`src/rtl/fir_delay_timer.sv`:
```
// FIR timing generator: start-up counter, end-of-window strobe, and the strobe delayed by DSP58 latency.
// Build option DSP_FIRST_PULSE_MASK_EN suppresses the first delayed pulse after reset (accumulator not primed).
module fir_delay_timer #(
  parameter int delay1        = 4,
  parameter int filter_length = 16
) (
  input  logic       clk,
  input  logic       rst_n,
  output logic [5:0] starting_delay,
  output logic       filter_delay,
  output logic       dsp58_delay
);

  localparam int CW = (filter_length > 1) ? $clog2(filter_length) : 1;
  localparam logic [CW-1:0] LAST = CW'(filter_length - 1);

  generate
    if (filter_length < 2 || delay1 < 0 || delay1 > 63) begin : g_bad_params
      $fatal(1, "fir_delay_timer: illegal parameters filter_length=%0d delay1=%0d",
             filter_length, delay1);
    end
  endgenerate

  logic [CW-1:0] wcnt;
  logic          dsp_raw;

  always_ff @(posedge clk) begin
    if (!rst_n) begin
      starting_delay <= '0;
      wcnt           <= '0;
    end else begin
      if (starting_delay != 6'd63)
        starting_delay <= starting_delay + 6'd1;
      wcnt <= (wcnt == LAST) ? '0 : wcnt + 1'b1;
    end
  end

  assign filter_delay = (wcnt == LAST);

  // One bit per pipeline stage so overlapping windows never merge.
  generate
    if (delay1 == 0) begin : g_nodelay
      assign dsp_raw = filter_delay;
    end else if (delay1 == 1) begin : g_delay1
      logic sr;
      always_ff @(posedge clk) begin
        if (!rst_n) sr <= 1'b0;
        else        sr <= filter_delay;
      end
      assign dsp_raw = sr;
    end else begin : g_delayn
      logic [delay1-1:0] sr;
      always_ff @(posedge clk) begin
        if (!rst_n) sr <= '0;
        else        sr <= {sr[delay1-2:0], filter_delay};
      end
      assign dsp_raw = sr[delay1-1];
    end
  endgenerate

`ifdef DSP_FIRST_PULSE_MASK_EN
  logic primed;

  always_ff @(posedge clk) begin
    if (!rst_n)       primed <= 1'b0;
    else if (dsp_raw) primed <= 1'b1;
  end

  assign dsp58_delay = dsp_raw & primed;
`else
  assign dsp58_delay = dsp_raw;
`endif

endmodule

```
`config.mk`:
```
export PLATFORM = asap7
export DESIGN_NAME = fir_delay_timer
export DESIGN_NICKNAME = d
export VERILOG_FILES = /design/src/rtl/fir_delay_timer.sv
export SDC_FILE = /design/constraint.sdc
export NUM_CORES = 1
export LEC_CHECK = 0
export ABC_AREA = 1
export BUFFER_PORTS_ARGS = -buffer_cell BUFx2_ASAP7_75t_R
export CORE_AREA = 2 2 6.1 6.3
export CORNER = BC
export DETAILED_ROUTE_END_ITERATION = 16
export DIE_AREA = 0 0 8.1 8.3
export PLACE_DENSITY_LB_ADDON = 0.12
export RECOVER_POWER = 100
export SETUP_SLACK_MARGIN = 5.0
export SYNTH_ARGS = -nofsm -noshare
export SYNTH_HDL_FRONTEND = slang
export SYNTH_SLANG_ARGS = --single-unit
```
`constraint.sdc`:
```
# times in ps, capacitances in fF
create_clock -name clk -period 250 [get_ports clk]
set_clock_uncertainty 5 [all_clocks]
set_input_delay 25 -clock clk [delete_from_list [all_inputs] [get_ports clk]]
set_output_delay 25 -clock clk [all_outputs]
set_load 1 [all_outputs]
```
After elaboration in Yosys (flattened, before gate mapping)
Index checks and enable logic that the tools add are counted.
{"block": "word_totals", "wordCells": 9, "in_bits": 2, "output_inout_bits": 8, "ff_bits": 14}
{"block": "classes", "bitwise_logic": 1, "n_eq_ne": 2, "addsub": 2, "n_reduce_logical": 1}
{"op": "adder 6 x 1 -> 6 bit, second input constant", "n": 1}
{"op": "!= test 6 bit, second input constant", "n": 1}
{"op": "adder 4 x 1 -> 4 bit, second input constant", "n": 1}
{"op": "== test 4 bit, second input constant", "n": 1}
{"op": "OR reduction 2 bit", "n": 1}
{"op": "inverter 1 bit", "n": 1}

Logic depth before layout (Yosys ltp)
Gate-level depths: netlist of run 1.
{"block": "logic_depth", "ltp_word": 2, "ltp_mapped": 5, "depth_no_buf": 5}

Least setup slack after synthesis of run 1
No wires, ideal clock.
{"block": "synth_timing", "path_kind": "register to register", "startpoint": "register starting_delay[0]", "endpoint": "register starting_delay[4]", "required_ps": 230.0, "setup_slack_ps": 118.8, "stages_incl_launch_ff": 6, "setup_time_ps": 15.0, "period_less_slack_ps": 131.2, "n_path_buf": 0, "t_arrival_ps": 111.2, "cell_sequence": "DFFHQNx1 NOR2x2 NAND2x2 NOR2x2 AND2x4 NOR2x2"}
{"block": "synth_between", "elab_chain_len": 1, "word_cells_on_any_way": 2, "cone_classes": "1 x add/sub; 1 x eq/ne"}
{"item": "from (decl)", "line": "9", "source": "output logic [5:0] starting_delay,"}
{"item": "from (signal assigned)", "line": "33", "source": "starting_delay <= starting_delay + 6'd1;"}
{"item": "adder 6 x 1 -> 6 bit or != test 6 bit (tied branches)", "line": "33, 32"}
Several ways; a longest one is shown, not always the timed one.
A chain may end at the register's enable or synchronous reset.

Final worst setup path of run 1
{"block": "layout_timing", "startpoint": "register wcnt[0]", "endpoint": "output port filter_delay"}
{"block": "layout_between", "elab_chain_len": 1}
{"item": "from (decl)", "line": "24", "source": "logic [CW-1:0] wcnt;"}
{"item": "from (signal assigned)", "line": "34", "source": "wcnt <= (wcnt == LAST) ? '0 : wcnt + 1'b1;"}
{"item": "== test 4 bit", "line": "38", "source": "assign filter_delay = (wcnt == LAST);"}
{"item": "to (decl)", "line": "10", "source": "output logic filter_delay,"}
No other way between the ends.

==> results of run 1 <==
[worst min-delay path, cell delays in order]
cell and delay [ps]:
BUFx2 17, OAI21x1 7, AOI21x1 6
[registers in the layout, indices dropped and copies added (netlist names)]
signal	flops
g_delayn.sr	4
wcnt	4
starting_delay	6
[cell usage in the layout (no fill, tap or decap)]
cell type  instances
DFFHQNx1          14
BUFx2             12
INVx1              8
NAND2x1            6
NOR2x2             5
AOI21x1            5
NOR2x1             4
AND2x2             2
XOR2x2             2
AND3x1             2
INVx2              1
OA211x2            1
INVx3              1
AO21x2             1
XNOR2x2            1
OA21x2             1
OAI21x1            1
BUFx4f             1
[power by group through the flow]
| stage | logic, W | registers, W | clock network [W] |
|---|---|---|---|
| after floorplan | 0.0000117 | 0.0000944 | 0 |
| after global placement | 0.0000141 | 0.0000945 | 0 |
| after detailed placement | 0.0000142 | 0.0000946 | 0 |
| after CTS | 0.0000142 | 0.0000914 | 0.0000546 |
| after global routing | 0.0000144 | 0.0000915 | 0.0000574 |
| final | 0.0000136 | 0.0000914 | 0.0000539 |
[final timing paths]
path	start	endpoint	slack, ps	cells after the start
max	wcnt[0]$_SDFF_PP0_	filter_delay	76	4
min	rst_n	wcnt[3]$_SDFF_PP0_	6	3
max reg2reg	starting_delay[0]$_SDFFE_PN0P_	starting_delay[3]$_SDFFE_PN0P_	117	5
min reg2reg	g_delayn.sr[1]$_SDFF_PN0_	g_delayn.sr[2]$_SDFF_PN0_	27	1
[per-stage QoR]
| step | instances | hold WS, ps | setup WS [ps] |
|---|---|---|---|
| floorplan | 56 | 27.7 | 119 |
| global placement | 94 | 28.0 | 116 |
| detailed placement | 94 | 28.0 | 115 |
| CTS | 98 | 5.96 | 81.5 |
| global route | 98 | 5.65 | 69.1 |
| finish | 98 | 6.50 | 76.0 |
[kinds of logic after synthesis]
logic type / after synthesis / synth area share
compound gates: 9 / 0.122
xor+xnor: 3 / 0.0577
buf+inv: 11 / 0.0682
flops: 14 / 0.490
simple gates: 19 / 0.262
[cell type report]
cell class	instances	area (um^2)
inverters	10	0.481
well taps	30	0.875
clock buffers	4	0.335
repair buffers	9	0.656
fillers	100	6.30
flip-flops and latches	14	4.08
multi-input cells	31	3.46
[layer usage]
layer	GRT usage	vias to the layer above	part of all wire
M7	0	-	0
M6	0	0	0
M5	0.00933	0	0.056
M4	0.0216	9	0.12
M3	0.0357	15	0.42
M2	0.0458	224	0.38
M1	-	192	-
==> results.json, run 1 <==
{
  "finalHoldViolCount": 0,
  "power_w": 0.000159,
  "wl_um": 107,
  "path_clk_slew_ps": 19,
  "ys.warnings.count": 1,
  "critPathMaxStageDelay_ps": 50,
  "min_path_type": "primary input to register",
  "cts_tree": "done",
  "wl_m3_um": 45,
  "syn-instance-count": 56,
  "yosysMostFrequentCell": "DFFHQNx1",
  "synthTopCellsByArea": "DFFHQNx1 (49%), NOR2x2 (8.7%), AOI21x1 (7.0%)",
  "crit_required_ps": 220,
  "p_leak_nw": 5.34,
  "final.min_clock_period_ps": 174,
  "crit_arrival_ps": 144,
  "cts_setup_buffers": 0,
  "finalSetupTns_ps": 0,
  "clk_latency_ps": 31,
  "power_density_nw_per_um2": 16100,
  "grt_usage": 0.0226,
  "final_area_um2": 9.89,
  "yosys.area.top_type": "DFFHQNx1",
  "synthDistinctLibCells": 19,
  "fin_util": 0.611,
  "nets": 71,
  "path_class": "register to primary output",
  "postCtsHoldBufs": 0,
  "wl_m2_um": 41,
  "crit_top_cell": "NOR2x2",
  "path_delay_family": "flip-flops",
  "cp.buffers_inverters": 1,
  "dieWidth_um": 8.10,
  "dp_hpwl_um": 82.9,
  "status": "finished clean",
  "netlist_area_um2": 8.34,
  "cts_sinks": 14,
  "grt_pass1_vias": 441,
  "core-area_um2": 16.2,
  "port_buffers": 9,
  "dpl_cell_area_um2": 9.80,
  "switching_share": 0.243,
  "grt_max_degree": 9,
  "fin_crit_sh": 0.696,
  "dr_wl_m4_um": 13,
  "routedWlPerCell_um": 1.09,
  "synth_common_cells": "DFFHQNx1 (14), INVx1 (7), AOI21x1 (5), NOR2x2 (5), NOR2x1 (4)",
  "seq_area_frac_synth": 0.490,
  "dr_total_vias": 440,
  "slew_violations": 0,
  "path_cells": "NOR2x2 -> NAND2x1 -> NOR2x2 -> BUFx2",
  "internal-power_w": 0.000120,
  "ant_nets": 0,
  "p_sw_w": 0.0000385,
  "cts_buffer_depth": 2,
  "syn-num-nets": 58,
  "fmax_mhz": 5750,
  "rsz0062_at_grt": "false",
  "ctsResizeCount": 0,
  "drive_gt1_frac": 0.412,
  "slowest_stage": "DFFHQNx1",
  "setup.worst_path.start_class": "register",
  "pwr-share-clk": 0.339,
  "syn_avg_cell_area_um2": 0.149,
  "rows": 15,
  "seqPwrFrac": 0.575,
  "cts-root-buf": "BUFx2",
  "grt_overflow": 0,
  "synth_top_area_frac": 0.490,
  "combPwrFrac": 0.086,
  "worst_pin_slew_ps": 41.9,
  "syn_to_final_growth_pct": 18.5,
  "dieArea_um2": 67.2,
  "initial_core_util": 0.515,
  "ir_drop_mv": 3.31,
  "viasPerCell": 4.49,
  "setup_viol_count_final": 0,
  "drv_cap": 0,
  "dr.pass1.iters": 2,
  "async_flop_share": 0,
  "synth_ff_type": "DFFHQNx1",
  "grt_pass1_wl_um": 189,
  "path_max_fanout": 5,
  "ys_ff_latch": 14,
  "ios": 10,
  "relSlewSlack": 0.869,
  "die_h_um": 8.30,
  "drtIter0Drc": 4,
  "cts_made_buffers": 3,
  "antenna_cells": 0,
  "drcViolationCount": 0,
  "cts-htree-levels": 1,
  "place_congestion": 0.509,
  "end_kind": "primary output"
}
No activity file was read; power rests on OpenSTA's default activity.
==> run 2, diff against run 1 <==
Settings changed: CORE_AREA 2 2 6.1 6.3 to default, CORE_MARGIN from default to 2, CORE_UTILIZATION from default to 48, DIE_AREA 0 0 8.1 8.3 to default.
Clock period 250 ps to 160 ps, I/O delays scaled along.
==> results.json, run 2 (same netlist as run 1, synthesis figures left out) <==
{
  "critPathMaxStageDelay_ps": 46,
  "relSlewSlack": 0.871,
  "cts_tree": "done",
  "final_area_um2": 10.3,
  "dp_hpwl_um": 83.8,
  "status": "finished clean",
  "wl_um": 112,
  "path_delay_family": "flip-flops",
  "end_kind": "primary output",
  "dp_cells": 92,
  "pre_cts_slack_ps": 25.3,
  "cts_buffer_depth": 2,
  "path_class": "register to primary output",
  "drive_gt1_frac": 0.466,
  "drtIter0Drc": 10,
  "initial_core_util": 0.538,
  "cts-htree-levels": 1,
  "die_h_um": 8.17,
  "ios": 10,
  "crit_top_cell": "NOR2x2",
  "viasPerCell": 4.65,
  "worst_pin_slew_ps": 41.3,
  "drv_cap": 0,
  "fmax_mhz": 6680,
  "worst_slack_ps": 10.4,
  "fill_cells": 84,
  "cts_sinks": 14,
  "power_density_nw_per_um2": 24500,
  "antenna_cells": 0,
  "final_cell_mix": "BUFx2 (15), DFFHQNx1 (14), INVx1 (8)",
  "wl_m3_um": 52,
  "dieArea_um2": 66.7,
  "slowest_stage": "DFFHQNx1",
  "grt_pass1_vias": 499,
  "core-area_um2": 15.5,
  "path_max_fanout": 2,
  "ant_nets": 0,
  "grt_pass1_wl_um": 205,
  "power_w": 0.000252,
  "grt_usage": 0.0240,
  "setup.worst_path.start_class": "register",
  "rsz0062_at_grt": "false",
  "path_clk_slew_ps": 19,
  "dpl_cell_area_um2": 9.74,
  "dr_total_vias": 470,
  "wl_m2_um": 45,
  "crit_arrival_ps": 129,
  "drcViolationCount": 0,
  "setup_viol_count_final": 0,
  "cp.buffers_inverters": 1,
  "top_register": "starting_delay",
  "grt_overflow": 0,
  "p_leak_nw": 5.84,
  "routedWlPerCell_um": 1.11,
  "finalHoldViolCount": 0,
  "crit_required_ps": 139,
  "syn_to_final_growth_pct": 23.2,
  "path_cells": "NOR2x2 -> NAND2x2 -> NOR2x2 -> BUFx2",
  "min_path_type": "primary input to register",
  "cts_made_buffers": 3,
  "fin_crit_sh": 0.935,
  "rows": 14,
  "grt_max_degree": 9,
  "cts-root-buf": "BUFx2",
  "largest_reg_flops": 6,
  "finalSetupTns_ps": 0,
  "mostFrequentLayoutCell": "BUFx2",
  "place_congestion": 0.506,
  "top_regs": "starting_delay x6, g_delayn.sr x4, wcnt x4",
  "ir_drop_mv": 6.75,
  "nets": 76,
  "dieWidth_um": 8.17,
  "ctsResizeCount": 0,
  "clk_latency_ps": 31,
  "port_buffers": 9,
  "slew_violations": 0,
  "final.min_clock_period_ps": 150,
  "final_cell_count_no_fill": 101,
  "dr_wl_m4_um": 11,
  "dr.pass1.iters": 2
}
[run 2: changes by cell type in the layout (fill, tap and decap cells not counted)]
| cell | change |
|---|---|
| BUFx3 | +2 |
| NAND2x2 | +1 |
| BUFx2 | +3 |
| NAND2x1 | -1 |
[run 2: power breakdown]
| part | leakage (nW) | switching [W] | internal [W] |
|---|---|---|---|
| Sequential | 2.28 | 0.00000572 | 0.000137 |
| Combinational | 3.34 | 0.0000118 | 0.0000131 |
| Clock | 0.217 | 0.0000439 | 0.0000403 |
[run 2: path summary, 6_finish.rpt]
kind                            slack [ps]                   endpoint                 startpoint  depth (start not counted)
worst max register to register          23         wcnt[3]$_SDFF_PP0_         wcnt[0]$_SDFF_PP0_                          6
worst min-delay path                     9         wcnt[3]$_SDFF_PP0_                      rst_n                          4
worst max-delay path                    10               filter_delay         wcnt[0]$_SDFF_PP0_                          4
worst min register to register          28  g_delayn.sr[2]$_SDFF_PN0_  g_delayn.sr[1]$_SDFF_PN0_                          1
[run 2: routing by layer]
layer	part of all wire	GRT usage
M4	0.098	0.0189
M2	0.40	0.0448
M5	0.018	0.0123
M6	0	0
M7	0	0
M3	0.46	0.0429
[run 2: final cells by class]
class,count,area [um^2],area share
sequential,14,4.08,0.397
multi-input combinational,31,3.51,0.342
timing repair buffer,14,1.05,0.102
tap,28,0.816,0.0794
inverter,10,0.481,0.0468
clock buffer,4,0.335,0.0326
[run 2: worst reg2reg max path: cells and delay by family, from the launching register on]
family          cells  stage delay [ps]
flops               1               46
compound gates      2               20
buf+inv             2               32
simple gates        2               27
[run 2: through the flow]
step	util	hold WS (ps)
3_5_place_dp	0.628	28.2
6_report	0.663	8.65
4_1_cts	0.671	8.47
2_1_floorplan	-	27.7
5_1_grt	0.663	9.04
3_3_place_gp	0.628	28.0
[run 2: timing repair]
action	CTS	global route
pin swaps	1	2
hold buffers	1	0
endpoints found under the setup margin	1	1
setup buffers	3	1
hold endpoints to repair	4	0
==> run 3, diff against run 2 <==
Clock period 160 ps to 135 ps, I/O delays scaled along.
==> results.json, run 3 (same netlist as run 1, synthesis figures left out) <==
{
  "multiInputGateArea_um2": 3.69,
  "p_leak_nw": 7.14,
  "finalHoldViolCount": 0,
  "fmax_mhz": 6720,
  "crit_arrival_ps": 130,
  "dp_hpwl_um": 82.7,
  "fin_crit_sh": 1.10,
  "power_density_nw_per_um2": 27600,
  "core-area_um2": 15.5,
  "rows": 14,
  "ant_nets": 0,
  "violations": "negative setup slack",
  "crit_start": "wcnt[0]$_SDFF_PP0_",
  "grt_overflow": 0,
  "drv_cap": 0,
  "final.min_clock_period_ps": 149,
  "path_class": "register to primary output",
  "worst_pin_slew_ps": 41.5,
  "end_kind": "primary output",
  "place_congestion": 0.512,
  "wl_um": 128,
  "setup_viol_count_final": 1,
  "viasPerCell": 4.68,
  "relSlewSlack": 0.870,
  "wl_m2_um": 46,
  "dieWidth_um": 8.17,
  "slew_violations": 0,
  "cts-htree-levels": 1,
  "status": "finished with violations",
  "regArea_um2": 4.08,
  "crit_required_ps": 117,
  "dieArea_um2": 66.7,
  "drtIter0Drc": 14,
  "top_register": "starting_delay",
  "syn_to_final_growth_pct": 36.4,
  "wl_m3_um": 64,
  "initial_core_util": 0.538,
  "antenna_cells": 0,
  "min_path_type": "primary input to register",
  "cts_buffer_depth": 2,
  "port_buffers": 9,
  "drive_gt1_frac": 0.585,
  "path_clk_slew_ps": 19,
  "fin_util": 0.733,
  "final_cell_mix": "BUFx3 (17), DFFHQNx1 (14), BUFx2 (9)",
  "cts_tree": "done",
  "top_layer": "M5",
  "largest_reg_flops": 6,
  "routedWlPerCell_um": 1.16,
  "cts_sinks": 14,
  "whs_ps": 6.43,
  "drcViolationCount": 0,
  "setup.worst_path.start_class": "register",
  "ios": 10,
  "cts_made_buffers": 3,
  "dr.pass1.iters": 2,
  "path_max_fanout": 3,
  "fill_cells": 78,
  "die_h_um": 8.17,
  "mostFrequentLayoutCell": "BUFx3",
  "grt_usage": 0.0262,
  "grt_max_degree": 9,
  "rsz0062_at_grt": "true",
  "dpl_cell_area_um2": 10.0,
  "ir_drop_mv": 6.32,
  "worstHoldStart": "rst_n",
  "top_regs": "starting_delay x6, g_delayn.sr x4, wcnt x4",
  "regToRegStartpoint": "starting_delay[0]$_SDFFE_PN0P_",
  "dr_total_vias": 515,
  "grt_pass1_vias": 508,
  "grt_pass1_wl_um": 217,
  "final_area_um2": 11.4,
  "nets": 85,
  "power_w": 0.000314,
  "dr_wl_m4_um": 12,
  "worst_slack_ps": -13.8,
  "clk_latency_ps": 31,
  "cts-root-buf": "BUFx2"
}
-- run 3: what timing repair did --
| item | in CTS | in global routing |
|---|---|---|
| setup endpoints to repair | 4 | 10 |
| pin swaps | 1 | 4 |
| hold endpoints to repair | 5 | 0 |
| resized for setup | 4 | 2 |
| setup buffers | 5 | 6 |
| hold buffers | 1 | 0 |
-- run 3: per-stage QoR --
step | setup TNS (ps) | instances | setup WS, ps
after CTS | -16.5 | 105 | -16.5
after global routing | -18.9 | 110 | -18.6
final | -13.8 | 110 | -13.8
after global placement | 0 | 95 | 6.73
after floorplan | 0 | 56 | 5.37
after detailed placement | 0 | 95 | 6.13
-- run 3: worst max-delay path, cell delays in order, from the launching register on --
cell and delay (ps):
DFFHQNx1 49, NOR2x2 14, NAND2x2 12, NOR2x2 8
BUFx3 15
-- run 3: worst paths after layout --
path                                    end  slack (ps)  cells after the start
max                            filter_delay         -14                      4
min                      wcnt[3]$_SDFF_PP0_           6                      4
max reg2reg  starting_delay[4]$_SDFFE_PN0P_           7                      6
min reg2reg       g_delayn.sr[2]$_SDFF_PN0_          28                      1
-- run 3: final cells by class --
type,count,area share
Inverter,10,0.0462
Timing Repair Buffer,23,0.169
Multi-Input combinational cell,31,0.324
Clock buffer,4,0.0295
Sequential cell,14,0.359
Tap cell,28,0.0718
-- run 3: layer usage --
metal / vias to the layer above / track usage
M1: 220 / -
M2: 271 / 0.0464
M3: 15 / 0.0512
M4: 9 / 0.0201
M5: 0 / 0.0111
M6: 0 / 0
M7: - / 0
-- run 3: power breakdown --
part           leakage (nW)  internal, W  switching [W]  total (W)
sequential             2.28     0.000162     0.00000523   0.000167
combinational          4.64    0.0000266      0.0000192  0.0000458
clock                 0.217    0.0000478      0.0000532   0.000101
total                  7.14     0.000236      0.0000776   0.000314
